**config.mk**
```make
export PLATFORM = asap7
export DESIGN_NAME = fetch_stage
export DESIGN_NICKNAME = d
export VERILOG_FILES = /design/src/rtl/fetch_pkg.sv /design/src/rtl/fetch_next_pc.sv /design/src/rtl/fetch_stage.sv
export SDC_FILE = /design/constraint.sdc
export NUM_CORES = 1
export LEC_CHECK = 0
export BUFFER_PORTS_ARGS = -buffer_cell BUFx2_ASAP7_75t_R
export CAP_MARGIN = 5
export CORE_UTILIZATION = 51
export CORNER = BC
export CTS_BUF_LIST = BUFx4_ASAP7_75t_R BUFx8_ASAP7_75t_R
export DETAILED_ROUTE_END_ITERATION = 10
export GPL_TIMING_DRIVEN = 0
export HOLD_SLACK_MARGIN = 15.0
export PLACE_DENSITY = 0.8
export SLEW_MARGIN = 20
export SYNTH_ARGS = -nofsm -noshare
export SYNTH_HDL_FRONTEND = slang
export SYNTH_HIERARCHICAL = 1
export SYNTH_MINIMUM_KEEP_SIZE = 0
export SYNTH_SLANG_ARGS = --single-unit
```
**constraint.sdc**
```tcl
# times in ps, capacitances in fF
create_clock -name clk -period 290 [get_ports clk]
set_clock_uncertainty 10 [all_clocks]
set_input_delay 14.5 -clock clk [delete_from_list [all_inputs] [get_ports clk]]
set_output_delay 14.5 -clock clk [all_outputs]
set_load 5 [all_outputs]
```
**src/rtl/fetch_pkg.sv**
```systemverilog
// Shared types and constants for the instruction fetch stage.
package fetch_pkg;

    localparam int unsigned PC_W = 16;
    localparam logic [15:0] NOP_WORD = 16'h0000;
    localparam logic [15:0] HALT_WORD_DEFAULT = 16'hEFFF;

    typedef enum logic [0:0] {
        RUN,
        HALTED
    } fetch_state_e;

endpackage

```
**src/rtl/fetch_next_pc.sv**
```systemverilog
// Next-PC selection for the fetch stage: jump > branch > stall/halt hold > sequential.
module fetch_next_pc
    import fetch_pkg::*;
(
    input  logic [PC_W-1:0] pc_i,
    input  logic [PC_W-1:0] ifid_pc_plus2_i,
    input  logic            jump_valid_i,
    input  logic [PC_W-1:0] jump_target_i,
    input  logic            branch_taken_i,
    input  logic [7:0]      branch_offset_i,
    input  logic            stall_i,
    input  logic            hold_i,
    output logic [PC_W-1:0] next_pc_o,
    output logic            redirect_o
);

    logic [PC_W-1:0] branch_byte_off;
    logic [PC_W-1:0] branch_target;

    // Word offset -> byte offset: sign-extend then shift left by one.
    assign branch_byte_off = {{(PC_W-9){branch_offset_i[7]}}, branch_offset_i, 1'b0};
    assign branch_target   = ifid_pc_plus2_i + branch_byte_off;
    assign redirect_o      = jump_valid_i | branch_taken_i;

    always_comb begin
        next_pc_o = pc_i + 16'd2;
        if (jump_valid_i) begin
            next_pc_o = jump_target_i & ~16'h0001;
        end else if (branch_taken_i) begin
            next_pc_o = branch_target;
        end else if (stall_i || hold_i) begin
            next_pc_o = pc_i;
        end
    end

endmodule

```
**src/rtl/fetch_stage.sv**
```systemverilog
// Instruction fetch stage: PC, IF/ID register, redirect/flush, range check and halt.
// Optional perf counters (perf_fetched, perf_stall) when FETCH_PERF_CNT_EN is defined.
module fetch_stage
    import fetch_pkg::*;
#(
    parameter logic [15:0] RESET_PC  = 16'h0000,
    parameter int unsigned MEM_WORDS = 30,
    parameter logic [15:0] HALT_WORD = HALT_WORD_DEFAULT
) (
    input  logic        clk,
    input  logic        reset,
    output logic [15:0] imem_addr,
    input  logic [15:0] imem_data,
    input  logic        stall,
    input  logic        branch_taken,
    input  logic [7:0]  branch_offset,
    input  logic        jump_valid,
    input  logic [15:0] jump_target,
    output logic [15:0] pc,
    output logic [15:0] ifid_instr,
    output logic [15:0] ifid_pc_plus2,
    output logic        ifid_valid,
    output logic        halted
`ifdef FETCH_PERF_CNT_EN
    ,
    output logic [15:0] perf_fetched,
    output logic [15:0] perf_stall
`endif
);

    localparam int unsigned MemBytes = 2 * MEM_WORDS;

    fetch_state_e state_q, state_d;
    logic [15:0]  pc_q, pc_d;
    logic [15:0]  instr_q, instr_d;
    logic [15:0]  pp2_q, pp2_d;
    logic         valid_q, valid_d;

    logic         in_range;
    logic [15:0]  fetched_word;
    logic         is_halt;
    logic         redirect;
    logic [15:0]  next_pc;

    assign in_range     = 32'(pc_q) < MemBytes;
    assign fetched_word = in_range ? imem_data : NOP_WORD;
    assign is_halt      = (fetched_word == HALT_WORD);

    fetch_next_pc u_next_pc (
        .pc_i            (pc_q),
        .ifid_pc_plus2_i (pp2_q),
        .jump_valid_i    (jump_valid),
        .jump_target_i   (jump_target),
        .branch_taken_i  (branch_taken),
        .branch_offset_i (branch_offset),
        .stall_i         (stall),
        .hold_i          (is_halt),
        .next_pc_o       (next_pc),
        .redirect_o      (redirect)
    );

    always_comb begin
        state_d = state_q;
        pc_d    = pc_q;
        instr_d = instr_q;
        pp2_d   = pp2_q;
        valid_d = valid_q;
        unique case (state_q)
            RUN: begin
                if (redirect) begin
                    pc_d    = next_pc;
                    instr_d = NOP_WORD;
                    valid_d = 1'b0;
                end else if (!stall) begin
                    pc_d    = next_pc;
                    instr_d = fetched_word;
                    pp2_d   = pc_q + 16'd2;
                    valid_d = in_range;
                    if (is_halt) begin
                        state_d = HALTED;
                    end
                end
            end
            HALTED: begin
                instr_d = NOP_WORD;
                valid_d = 1'b0;
            end
            default: state_d = RUN;
        endcase
    end

    always_ff @(posedge clk or negedge reset) begin
        if (!reset) begin
            state_q <= RUN;
            pc_q    <= RESET_PC;
            instr_q <= NOP_WORD;
            pp2_q   <= 16'h0000;
            valid_q <= 1'b0;
        end else begin
            state_q <= state_d;
            pc_q    <= pc_d;
            instr_q <= instr_d;
            pp2_q   <= pp2_d;
            valid_q <= valid_d;
        end
    end

    assign imem_addr     = pc_q;
    assign pc            = pc_q;
    assign ifid_instr    = instr_q;
    assign ifid_pc_plus2 = pp2_q;
    assign ifid_valid    = valid_q;
    assign halted        = (state_q == HALTED);

`ifdef FETCH_PERF_CNT_EN
    logic [15:0] perf_fetched_q, perf_fetched_d;
    logic [15:0] perf_stall_q, perf_stall_d;
    logic        running;

    assign running = (state_q == RUN);

    always_comb begin
        perf_fetched_d = perf_fetched_q;
        perf_stall_d   = perf_stall_q;
        if (running && !redirect && !stall && in_range && perf_fetched_q != 16'hFFFF) begin
            perf_fetched_d = perf_fetched_q + 16'd1;
        end
        if (running && !redirect && stall && perf_stall_q != 16'hFFFF) begin
            perf_stall_d = perf_stall_q + 16'd1;
        end
    end

    always_ff @(posedge clk or negedge reset) begin
        if (!reset) begin
            perf_fetched_q <= 16'h0000;
            perf_stall_q   <= 16'h0000;
        end else begin
            perf_fetched_q <= perf_fetched_d;
            perf_stall_q   <= perf_stall_d;
        end
    end

    assign perf_fetched = perf_fetched_q;
    assign perf_stall   = perf_stall_q;
`endif

endmodule

```
# == Yosys cells after proc, flatten, opt, wreduce, memory -nomap -nowiden ==
# Cells that the tools add are included.
# op_classes
n_bitwise,4
n_eq_ne,3
reduce_logical,3
addsub,2
n_mux,16
n_lt_le_gt_ge,1
# op_table
operator,count
2-to-1 mux 16 bit,8
one-hot mux 16 bit (2 select lines),1
adder 16 bit,1
"adder 16 x 2 -> 16 bit, second input constant",1
"== test 16 bit, second input constant",1
"< comparator 16 x 6 -> 1 bit, second input constant",1
2-to-1 mux 1 bit,6
"inequality test 3 bit, second input constant",1
inverter 1 bit,3
AND reduction 3 bit,1
"inequality test 2 x 1 -> 1 bit, second input constant",1
one-hot mux 1 bit (2 select lines),1
AND reduction 2 bit,1
logical OR 1 bit,1
bitwise OR 1 bit,1
# totals
output_inout_bits,66
inputBits,45
reg_bits,50
word_cells,34

# == Longest topological paths before layout ==
# Gate-level depths: netlist (run 1).
# depth
word_depth,9
ltp_mapped,12

# == Cells and area by module ==
# The synthesis (run 1) kept the hierarchy.
# modules_own_cells
module,cells_per_inst,area_each_um2,seq_area_each_um2,n_inst
fetch_stage,260,36.552,18.954,1
fetch_next_pc,189,21.199,0.000,1

# == Worst setup path after synthesis (run 1) ==
# OpenSTA, ideal clock, no wires.
# synth_path
kind,register to register
start,reg pc_q[4] (netlist: imem_addr[4])
end,reg pc_q[14] (netlist: imem_addr[14])
required_ps,274.6
period_less_slack_ps,312.2
slack_ps,-22.2
arrival_time_ps,296.8
path_stages_with_launch,12
path_cell_list,DFFASRHQNx1 -> OR4x1 -> AND4x1 -> AND4x1 -> NOR2x1 -> AND4x2 -> AND4x2 -> AND2x4 -> XOR2x2 -> AO222x2 -> AO21x2 -> AO21x1
# synth_via
elab_chain_cells,9
word_cells_on_any_way,10
# synth_rtl
item,line,source
"start, declared",fetch_stage.sv:34,"logic [15:0] pc_q, pc_d;"
"start signal, assigned",fetch_stage.sv:101,pc_q <= pc_d;
< comparator 16 x 6 -> 1 bit *,fetch_stage.sv:45,assign in_range = 32'(pc_q) < MemBytes;
2-to-1 mux 16 bit *,fetch_stage.sv:46,assign fetched_word = in_range ? imem_data : NOP_WORD;
== test 16 bit *,fetch_stage.sv:47,assign is_halt = (fetched_word == HALT_WORD);
net is_halt,fetch_stage.sv:41,logic is_halt;
logical OR 1 bit *,fetch_next_pc.sv:31,end else if (stall_i || hold_i) begin
2-to-1 mux 16 bit *,fetch_next_pc.sv:31,
2-to-1 mux 16 bit *,fetch_next_pc.sv:29,end else if (branch_taken_i) begin
2-to-1 mux 16 bit *,fetch_next_pc.sv:27,if (jump_valid_i) begin
net next_pc[14],fetch_stage.sv:43,logic [15:0] next_pc;
2-to-1 mux 16 bit,fetch_stage.sv:74,end else if (!stall) begin
2-to-1 mux 16 bit *,fetch_stage.sv:70,if (redirect) begin
# The timed path passes the listed nets; every way through them passes the cells marked *. The select of a mux whose other input is x is not followed.
# A chain may end at the register's enable or synchronous reset.

# == Worst setup path after layout (run 1) ==
# layout_path
start,reg pc_q[11] (netlist: imem_addr[11])
end,reg pc_q[15] (netlist: imem_addr[15])
# The elaborated chain is that of the path after synthesis.

==> results of run 1 <==
## how the worst max path moves through the flow
stage                                    from                        end  cells past startpoint
floorplan            imem_addr[2]$_DFFE_PN0P_  imem_addr[14]$_DFFE_PN0P_                     12
global placement     imem_addr[4]$_DFFE_PN0P_  imem_addr[14]$_DFFE_PN0P_                     11
detailed placement  imem_addr[13]$_DFFE_PN0P_  imem_addr[15]$_DFFE_PN0P_                     12
CTS                  imem_addr[2]$_DFFE_PN0P_  imem_addr[14]$_DFFE_PN0P_                     12
global route        imem_addr[11]$_DFFE_PN0P_  imem_addr[15]$_DFFE_PN0P_                     11
finish              imem_addr[11]$_DFFE_PN0P_  imem_addr[15]$_DFFE_PN0P_                     11
## critical path, delay by kind of cell (launching register included)
kind	cells	cell delay, ps
DFF	1	57
AOI/OAI and AO/OA	3	70
and+or+nand+nor	8	166
## power by group
group          internal (mW)  switching, mW  leakage, nW
logic                  0.343          0.355         40.2
clock network         0.0459         0.0890        0.495
registers              0.234         0.0197         5.49
total                  0.623          0.464         46.1
## layout make-up
| class | instances | area (sq um) |
|---|---|---|
| Tie cell | 50 | 2.187 |
| Multi-Input combinational cell | 295 | 32.47 |
| Tap cell | 78 | 2.274 |
| Buffer | 42 | 3.543 |
| Sequential cell | 50 | 18.95 |
| Timing Repair Buffer | 250 | 18.65 |
| Clock buffer | 5 | 0.5103 |
| Inverter | 59 | 2.595 |
| Fill cell | 548 | 30.11 |
| Clock inverter | 2 | 0.1604 |
## per-layer routing
metal	track usage, %	vias up
M1	-	2089
M2	24.80	3014
M3	26.31	525
M4	2.590	104
M5	4.383	0
M6	0	0
M7	0	-
## metrics by stage
stage	instance area [sq um]	power (mW)	hold slack (ps)	std cells	worst slack (ps)
floorplan	60.01	0.7686	-12.40	498	-12.55
global placement	70.23	0.8822	21.59	685	-32.35
detailed placement	70.23	0.8878	22.02	685	-32.34
CTS	79.77	1.054	16.82	812	-15.42
global route	81.34	1.117	12.07	831	-20.15
finish	81.34	1.087	8.421	831	-17.34
## sequential cells by signal (all words and copies together), names as in the netlist
register,flops
imem_addr,16
ifid_valid,1
ifid_pc_plus2,16
halted,1
ifid_instr,16
## cells in the mapped netlist (all sizes together) (5+ instances only)
cell	instances
XOR2	17
OR3	6
DFFASRHQN	50
OR2	8
XNOR2	24
AND4	17
INV	59
NOR2	23
AO21	57
BUF	44
OAI21	5
OA21	10
OR4	6
NAND2	17
AO32	19
OA211	16
AO22	6
AND3	16
AND2	23
## logic make-up (layout without fill, tap and decap cells)
logic type / count (synthesis) / after routing / synth area share [%]
adder cells (fa/ha/maj): 4 / 4 / 1.035
XOR/XNOR: 41 / 41 / 11.44
flip-flops: 50 / 50 / 32.82
other: 1 / 50 / 0.07574
AND/OR/NAND/NOR: 123 / 123 / 20.05
buffers and inverters: 103 / 358 / 10.91
AO/OA/AOI/OAI: 127 / 127 / 23.68
## cells in the final DEF (no fill, tap or decap), drive strengths merged
| master | Yosys | routed |
|---|---|---|
| BUF | 44 | 297 |
| INV | 59 | 61 |
| AO21 | 57 | 57 |
| DFFASRHQN | 50 | 50 |
| TIEHI | 1 | 50 |
| XNOR2 | 24 | 24 |
| NOR2 | 23 | 23 |
| AND2 | 23 | 23 |
| AO32 | 19 | 19 |
| NAND2 | 17 | 17 |
| XOR2 | 17 | 17 |
| AND4 | 17 | 17 |
| AND3 | 16 | 16 |
| OA211 | 16 | 16 |
| OA21 | 10 | 10 |
| OR2 | 8 | 8 |
| OR4 | 6 | 6 |
| OR3 | 6 | 6 |
| AO22 | 6 | 6 |
| OAI21 | 5 | 5 |
| AOI21 | 4 | 4 |
| MAJ | 3 | 3 |
| OA222 | 3 | 3 |
| OR5 | 2 | 2 |
| NOR3 | 2 | 2 |
| AO222 | 2 | 2 |
| NAND3 | 2 | 2 |
| AND5 | 1 | 1 |
| OA31 | 1 | 1 |
| AO221 | 1 | 1 |
| OA22 | 1 | 1 |
| AOI221 | 1 | 1 |
| OA33 | 1 | 1 |
| FA | 1 | 1 |
## repair_timing
action / in CTS / in global routing
hold buffers: 112 / 0
hold endpoints to repair: 86 / 0
endpoints found under the setup margin: 12 / 12
setup buffers: 8 / 22
cloned: 0 / 0
pin swaps: 4 / 7
gates resized for setup: 0 / 2
==> flow_summary_export.csv, run 1 <==
group,metric,value,unit
status,status,"complete, but fails checks",
status,violations,"setup timing",
placement,dpl.hpwl,1.080,mm
drt,drt_iter0_drc,132,
cells_and_area,fin_nets,799,
clocking,numCtsBuffers,5,
clocking,htreeDepth,2,
sta,fmax,3254,MHz
placement,numPortBuffers,109,
floorplanning,die_h,12.64,um
critical_path,slowest_delay,57,ps
clocking,cts_tree,"done",
critical_path,reg2regPathDepth,11,
yosys,synthArstFlopShare,100.0,%
yosys,syn_avg_cell_area,0.1286,sq um
yosys,synth.distinct_cells,42,
clocking,cts_root_buf,"BUFx4",
yosys,synth.area.top_cells,"DFFASRHQNx1 (33%), AO21x1 (8.5%), XNOR2x2 (6.4%)",
hold_path,hold_class,"primary input to asynchronous set/reset pin",
yosys,synth_top_cell_by_area,"DFFASRHQNx1",
yosys,synth_top_area_share,32.82,%
floorplanning,fp.coreArea,111.5,sq um
clocking,cts_sinks,50,
global_route,grt.total_usage,11.95,%
drt,wl_per_cell,2.045,um
drt,m4WireLength,211,um
cells_and_area,drive_gt1_share,54.71,%
critical_path,critPathMaxFanout,5,
floorplanning,start_util,51.82,%
critical_path,path_cells,"AND4x1, AND4x2, AND4x1, NOR2x1, AND4x2, AND4x2, AND2x4, AND3x1, OA33x2, OA211x2, AO21x1",
yosys,yosysSeqAreaShare,32.82,%
drt,dr_wl_m3,877,um
yosys,synth_seq_cells,50,
yosys,synth_area,57.75,sq um
drt,route.final.wire_length,1.699,mm
drt,top_layer_used,"M5",
critical_path,critPathArrivalTime,340,ps
cells_and_area,antenna_cells,0,
drt,first_pass_iters,4,
global_route,grt_max_degree,51,
sta,min_period,307.3,ps
drt,postRouteAntennaNets,0,
power_and_ir_drop,powerDensity,13360,nW/um^2
critical_path,cp-end-kind,"flop",
floorplanning,dieArea,159.8,sq um
floorplanning,die_w,12.64,um
power_and_ir_drop,peakVddDrop,6.193,mV
floorplanning,rows,39,
clocking,clkTransAtPathRegs,22,ps
sta,final.setup.tns,-58.60,ps
critical_path,worstReg2RegStart,"imem_addr[11]$_DFFE_PN0P_",
global_route,grt_pass1_vias,5215,
critical_path,criticalPathCategory,"flop to flop",
sta,tightest_slew,171.5,ps
cells_and_area,synthToLayoutAreaGrowth,40.85,%
drt,viasPerCell,6.898,
sta,rsz0062_at_grt,"yes",
power_and_ir_drop,p_leak,46.14,nW
yosys,syn-instance-count,449,
critical_path,worstPathRequired,323,ps
drt,drc_errors,0,
sta,setup_viol,10,
critical_path,cp_slowest_cell,"DFFASRHQNx1",
clocking,clockBufferDepth,2,
sta,layout_setup_ws,-17.34,ps
drt,drt-m2-wl,507,um
placement,place_congestion,0.6020,
sta,final-hold-violation-count,0,
sta,period_share,106.0,%
yosys,synth_warnings,33,
critical_path,cp_common_cell,"AND4x2",
global_route,grt-ovfl-total,0,
run,max_cap_viol_count,0,
critical_path,r2r_end,"imem_addr[15]$_DFFE_PN0P_",
yosys,ys.flop_type,"DFFASRHQNx1",
global_route,grt_pass1_wl,2.493,mm
clocking,clock_latency,45,ps
sta,final-max-slew-violation-count,0,
drt,num_vias,5732,
floorplanning,ios,111,
cells_and_area,final_util,72.99,%
critical_path,rrSetupSlack,-17,ps
critical_path,start_kind,"flop",
sta,slew_headroom,46.42,%
No activity file was read; power rests on OpenSTA's default activity.
==> inputs of run 2 (changes only) <==
--- a/config.mk
+++ b/config.mk
@@ -14,6 +14,7 @@
 export GPL_TIMING_DRIVEN = 0
 export HOLD_SLACK_MARGIN = 15.0
 export PLACE_DENSITY = 0.8
+export SETUP_SLACK_MARGIN = 10.0
 export SLEW_MARGIN = 20
 export SYNTH_ARGS = -nofsm -noshare
 export SYNTH_HDL_FRONTEND = slang
==> flow_summary_export.csv, run 2 (same netlist as run 1, synthesis figures left out) <==
group,metric,value,unit
global_route,grt_max_degree,51,
sta,final-hold-violation-count,0,
floorplanning,rows,39,
sta,period_share,106.5,%
cells_and_area,antenna_cells,0,
floorplanning,fp.coreArea,111.5,sq um
critical_path,critPathMaxFanout,5,
drt,m4WireLength,193,um
critical_path,worstPathRequired,322,ps
drt,num_vias,5641,
clocking,clock_latency,45,ps
clocking,numCtsBuffers,5,
cells_and_area,final_cell_mix,"BUFx2 (254), INVx1 (58), AO21x1 (56), DFFASRHQNx1 (50), TIEHIx1 (50)",
sta,layout_setup_ws,-18.94,ps
critical_path,cpLargestDelayFamily,"simple AND/OR/NAND/NOR gates",
clocking,htreeDepth,2,
clocking,cts_sinks,50,
cells_and_area,design_area,81.06,sq um
floorplanning,start_util,51.82,%
placement,numPortBuffers,109,
drt,wl_per_cell,1.961,um
floorplanning,die_w,12.64,um
sta,rsz0062_at_grt,"yes",
critical_path,worstReg2RegStart,"imem_addr[2]$_DFFE_PN0P_",
drt,first_pass_iters,4,
global_route,grt.total_usage,12.22,%
critical_path,slowest_delay,46,ps
drt,postRouteAntennaNets,0,
global_route,grt_pass1_vias,5404,
drt,route.final.wire_length,1.618,mm
power_and_ir_drop,power,1.092,mW
critical_path,startpoint,"imem_addr[2]$_DFFE_PN0P_",
critical_path,start_kind,"flop",
floorplanning,ios,111,
critical_path,criticalPathCategory,"flop to flop",
critical_path,reg2regPathDepth,12,
critical_path,cp_slowest_cell,"DFFASRHQNx1",
sta,final-max-slew-violation-count,0,
critical_path,cp-end-kind,"flop",
cells_and_area,mostFrequentLayoutCell,"BUFx2",
clocking,clkTransAtPathRegs,23,ps
floorplanning,dieArea,159.8,sq um
critical_path,critPathArrivalTime,341,ps
clocking,cts_tree,"done",
hold_path,hold_class,"primary input to flop",
drt,dr_wl_m3,849,um
status,violations,"setup timing",
drt,drc_errors,0,
sta,fmax,3237,MHz
run,max_cap_viol_count,0,
critical_path,path_cells,"BUFx6f, OR4x1, AND4x2, AND4x1, NOR2x1, AND4x2, AND4x2, AND2x4, XOR2x2, AO222x2, AO21x2, AO21x1",
drt,viasPerCell,6.838,
cells_and_area,synthToLayoutAreaGrowth,40.37,%
drt,drt-m2-wl,493,um
global_route,grt-ovfl-total,0,
power_and_ir_drop,peakVddDrop,5.738,mV
status,status,"complete, but fails checks",
cells_and_area,drive_gt1_share,54.48,%
sta,setup_viol,9,
sta,final.setup.tns,-103.5,ps
critical_path,critPathBufInv,1,
sta,min_period,308.9,ps
cells_and_area,fin_nets,792,
critical_path,critical_path_depth,12,
clocking,clockBufferDepth,2,
floorplanning,die_h,12.64,um
sta,slew_headroom,42.69,%
power_and_ir_drop,powerDensity,13470,nW/um^2
placement,dpl.hpwl,1.082,mm
hold_path,min_path_cells,5,
sta,tightest_slew,183.4,ps
power_and_ir_drop,p_leak,46.05,nW
critical_path,cp_common_cell,"AND4x2",
drt,drt_iter0_drc,158,
placement,place_area,70.25,sq um
hold_path,hp-start,"jump_target[11]",
placement,place_congestion,0.5971,
critical_path,rrSetupSlack,-19,ps
global_route,grt_pass1_wl,2.575,mm
clocking,cts_root_buf,"BUFx4",
## run 2: worst min-delay path, cell delays in order
cell     delay, ps
BUFx2           10
BUFx2           12
BUFx2           12
AO222x2         21
AO21x1          14
## run 2: metrics by stage
| step | worst slack (ps) | instances | hold WS [ps] | utilization, % |
|---|---|---|---|---|
| after floorplan | -12.55 | 498 | -12.40 | - |
| after global placement | -32.55 | 685 | 21.73 | 63.03 |
| after detailed placement | -33.53 | 685 | 22.29 | 63.03 |
| after CTS | -14.59 | 822 | 15.96 | 72.51 |
| after global routing | -22.57 | 825 | 17.24 | 72.74 |
| final | -18.94 | 825 | 16.40 | 72.74 |
## run 2: power breakdown
part,internal [mW],total (mW),switching (mW)
logic,0.333,0.685,0.351
clock network,0.0624,0.155,0.0930
registers,0.234,0.252,0.0179
## run 2: final cells by class
class | instances | area, sq um
tie cells | 50 | 2.187
clock buffers | 6 | 0.6853
repair buffers | 241 | 17.86
clock inverters | 2 | 0.1895
inverters | 59 | 2.595
well taps | 78 | 2.274
multi-input cells | 295 | 32.48
fillers | 560 | 30.38
flip-flops and latches | 50 | 18.95
plain buffers | 44 | 3.835
## run 2: routing by layer
layer | global-route usage [%] | vias up | share of wire (%)
M1 | - | 2077 | -
M2 | 25.20 | 2950 | 30
M3 | 26.95 | 519 | 52
M4 | 3.157 | 95 | 12
M5 | 4.103 | 0 | 5.0
M6 | 0 | 0 | 0
M7 | 0 | - | 0
## run 2: what timing repair did
item	in CTS	in global routing
cloned	0	0
hold buffers	111	1
hold endpoints to repair	86	6
setup buffers	18	3
pin swaps	6	7
endpoints found under the setup margin	13	12
resized for setup	2	0
## run 2: worst paths after layout
kind                                                  to
min                            imem_addr[11]$_DFFE_PN0P_
max in group asynchronous  ifid_pc_plus2[12]$_DFFE_PN0P_
min reg2reg                 ifid_pc_plus2[2]$_DFFE_PN0P_
max reg2reg                    imem_addr[14]$_DFFE_PN0P_
max                            imem_addr[14]$_DFFE_PN0P_
min in group asynchronous   ifid_pc_plus2[2]$_DFFE_PN0P_
==> inputs of run 3 (changes only) <==
--- a/config.mk
+++ b/config.mk
@@ -7,7 +7,7 @@
 export LEC_CHECK = 0
 export BUFFER_PORTS_ARGS = -buffer_cell BUFx2_ASAP7_75t_R
 export CAP_MARGIN = 5
-export CORE_UTILIZATION = 51
+export CORE_UTILIZATION = 50
 export CORNER = BC
 export CTS_BUF_LIST = BUFx4_ASAP7_75t_R BUFx8_ASAP7_75t_R
 export DETAILED_ROUTE_END_ITERATION = 10
@@ -18,6 +18,4 @@
 export SLEW_MARGIN = 20
 export SYNTH_ARGS = -nofsm -noshare
 export SYNTH_HDL_FRONTEND = slang
-export SYNTH_HIERARCHICAL = 1
-export SYNTH_MINIMUM_KEEP_SIZE = 0
 export SYNTH_SLANG_ARGS = --single-unit
==> flow_summary_export.csv, run 3 <==
group,metric,value,unit
sta,final-max-slew-violation-count,0,
yosys,yosys.area_share.xor_xnor,8.466,%
yosys,ys.flop_type,"DFFASRHQNx1",
global_route,grt_pass1_vias,4885,
yosys,synth_compound_area_share,26.75,%
placement,place_inst,661,
yosys,yosysSeqAreaShare,34.39,%
yosys,synthArstFlopShare,100.0,%
yosys,yosysMostFrequentCell,"INVx1",
critical_path,worstReg2RegStart,"imem_addr[7]$_DFFE_PN0P_",
drt,num_vias,5321,
sta,min_period,275.6,ps
power_and_ir_drop,pwr-share-seq,26.1,%
floorplanning,rows,38,
floorplanning,dieArea,156.2,sq um
clocking,cts_tree,"done",
power_and_ir_drop,p_int,0.6084,mW
critical_path,criticalPathCategory,"flop to flop",
status,status,"completed",
placement,place_area,67.20,sq um
critical_path,startpoint,"imem_addr[7]$_DFFE_PN0P_",
yosys,synth_common_cells,"INVx1 (65), DFFASRHQNx1 (50), AO21x1 (36), BUFx2 (36), AND2x2 (33)",
cells_and_area,drive_gt1_share,54.58,%
critical_path,critPathArrivalTime,299,ps
clocking,ctsResizeCount,0,
cells_and_area,antenna_cells,0,
sta,rsz0062_at_grt,"no",
yosys,synth_comb_area_leader,"compound AO/OA/AOI/OAI gates",
yosys,syn_avg_cell_area,0.1282,sq um
sta,final-hold-violation-count,0,
drt,first_pass_iters,4,
sta,setup_viol,0,
power_and_ir_drop,p_leak,41.85,nW
sta,slew_headroom,44.16,%
sta,period_share,95.03,%
power_and_ir_drop,combPwrFrac,60.1,%
cells_and_area,final_cell_mix,"BUFx2 (257), INVx1 (65), DFFASRHQNx1 (50), TIEHIx1 (50), AO21x1 (36)",
critical_path,worstPathRequired,314,ps
clocking,clock_latency,47,ps
yosys,synth_top_cell_by_area,"DFFASRHQNx1",
floorplanning,start_util,51.54,%
critical_path,cp-end-kind,"flop",
clocking,numCtsBuffers,5,
yosys,synth.area.top_cells,"DFFASRHQNx1 (34%), XNOR2x2 (6.1%), AO21x1 (5.7%)",
yosys,synth_simple_gate_area_share,19.31,%
drt,route.final.wire_length,1.563,mm
sta,tightest_slew,178.7,ps
yosys,synth_seq_cells,50,
cells_and_area,fin_nets,754,
drt,wl_per_cell,1.991,um
floorplanning,die_h,12.50,um
hold_path,hold_class,"primary input to flop",
placement,pre_cts_slack,23.03,ps
yosys,syn-instance-count,430,
clocking,cts_root_buf,"BUFx4",
drt,drt_iter0_drc,118,
sta,layout_setup_ws,14.41,ps
floorplanning,fp.coreArea,106.9,sq um
yosys,synth_warnings,1,
global_route,grt_pass1_wl,2.399,mm
drt,drc_errors,0,
global_route,grt.total_usage,12.19,%
clocking,cts_sinks,50,
critical_path,critPathMaxFanout,10,
clocking,htreeDepth,2,
sta,fmax,3629,MHz
run,max_cap_viol_count,0,
sta,whs,16.03,ps
yosys,synth_area,55.11,sq um
global_route,grt_max_degree,51,
power_and_ir_drop,peakVddDrop,6.295,mV
power_and_ir_drop,p_clk_share,13.7,%
power_and_ir_drop,p_sw,0.4659,mW
sta,final.setup.tns,0,ps
floorplanning,ios,111,
yosys,synth_top_area_share,34.39,%
floorplanning,die_w,12.50,um
cells_and_area,synthToLayoutAreaGrowth,39.13,%
cells_and_area,mostFrequentLayoutCell,"BUFx2",
power_and_ir_drop,powerDensity,14010,nW/um^2
placement,dpl.hpwl,1.070,mm
placement,numPortBuffers,106,
clocking,clockBufferDepth,2,
power_and_ir_drop,p_sw_share,43.37,%
yosys,synth.distinct_cells,42,
critical_path,start_kind,"flop",
drt,postRouteAntennaNets,0,
drt,viasPerCell,6.778,
placement,place_congestion,0.5862,
yosys,synthAdderAreaFrac,0.6085,%
global_route,grt-ovfl-total,0,
cells_and_area,design_area,76.68,sq um
clocking,clkTransAtPathRegs,22,ps
cells_and_area,stdcell_count,785,
hold_path,hp-start,"jump_target[15]",
-- run 3: cell types whose count changed in the layout (fill, tap and decap cells not counted), sizes merged, moves of 4 or more --
cell   change
AND2      +10
AND4       -6
AO21      -20
BUF       -25
INV        +6
NOR2      -18
OA21      +11
OA211      -4
OA22       +4
OAI21      +5
OR3       +10
XOR2      -10
-- run 3: cells by family (layout without fill, tap and decap cells) --
family,Yosys count,count (layout)
other cells,1,50
xor+xnor,29,29
flops,50,50
simple gates,115,115
buf+inv,104,334
fa+ha+maj,2,2
compound gates,129,129
-- run 3: path summary, 6_finish.rpt --
kind	slack (ps)	cells after the start	to
worst max-delay path	14	7	imem_addr[10]$_DFFE_PN0P_
worst min-delay path	16	5	imem_addr[15]$_DFFE_PN0P_
worst max register to register	14	7	imem_addr[10]$_DFFE_PN0P_
worst min register to register	39	2	ifid_pc_plus2[0]$_DFFE_PN0P_
max in group asynchronous	210	4	ifid_instr[10]$_DFFE_PN0P_
min in group asynchronous	22	4	ifid_instr[15]$_DFFE_PN0P_
-- run 3: power by group through the flow --
stage	sequential [mW]	combinational, mW	clock (mW)
6_report	0.281	0.646	0.148
4_1_cts	0.281	0.640	0.148
3_5_place_dp	0.287	0.606	0
2_1_floorplan	0.281	0.491	0
3_3_place_gp	0.287	0.602	0
5_1_grt	0.283	0.669	0.155
-- run 3: critical path: stages (launching register included) --
cell and delay, ps:
DFFASRHQNx1 61, AND4x1 25, AND4x2 36, AND4x1 34, OA21x2 32, BUFx3 26
AO22x1 22, BUFx2 13
-- run 3: layout make-up --
| cell class | count | area [sq um] |
|---|---|---|
| buffer | 39 | 2.887 |
| fill | 542 | 30.25 |
| clock buffer | 5 | 0.5103 |
| multi-input combinational | 275 | 30.38 |
| tap | 76 | 2.216 |
| tie | 50 | 2.187 |
| clock inverter | 3 | 0.4957 |
| sequential | 50 | 18.95 |
| inverter | 65 | 2.843 |
| timing repair buffer | 222 | 16.20 |
-- run 3: through the flow --
stage / power [mW] / util, %
floorplan: 0.7725 / -
global placement: 0.8887 / 62.84
detailed placement: 0.8929 / 62.84
CTS: 1.069 / 71.63
global route: 1.107 / 71.71
finish: 1.074 / 71.71
-- run 3: layer usage --
layer	global-route usage, %	routed length, um	part of all wire [%]
M7	0	0	0
M6	0	0	0
M5	3.167	57	3.6
M4	3.141	228	15
M3	27.09	798	51
M2	25.56	479	31
-- run 3: repair_timing --
| item | CTS | global route |
|---|---|---|
| hold buffers | 115 | 0 |
| endpoints found under the setup margin | 0 | 1 |
| setup buffers | 0 | 1 |
| hold endpoints to repair | 85 | 0 |
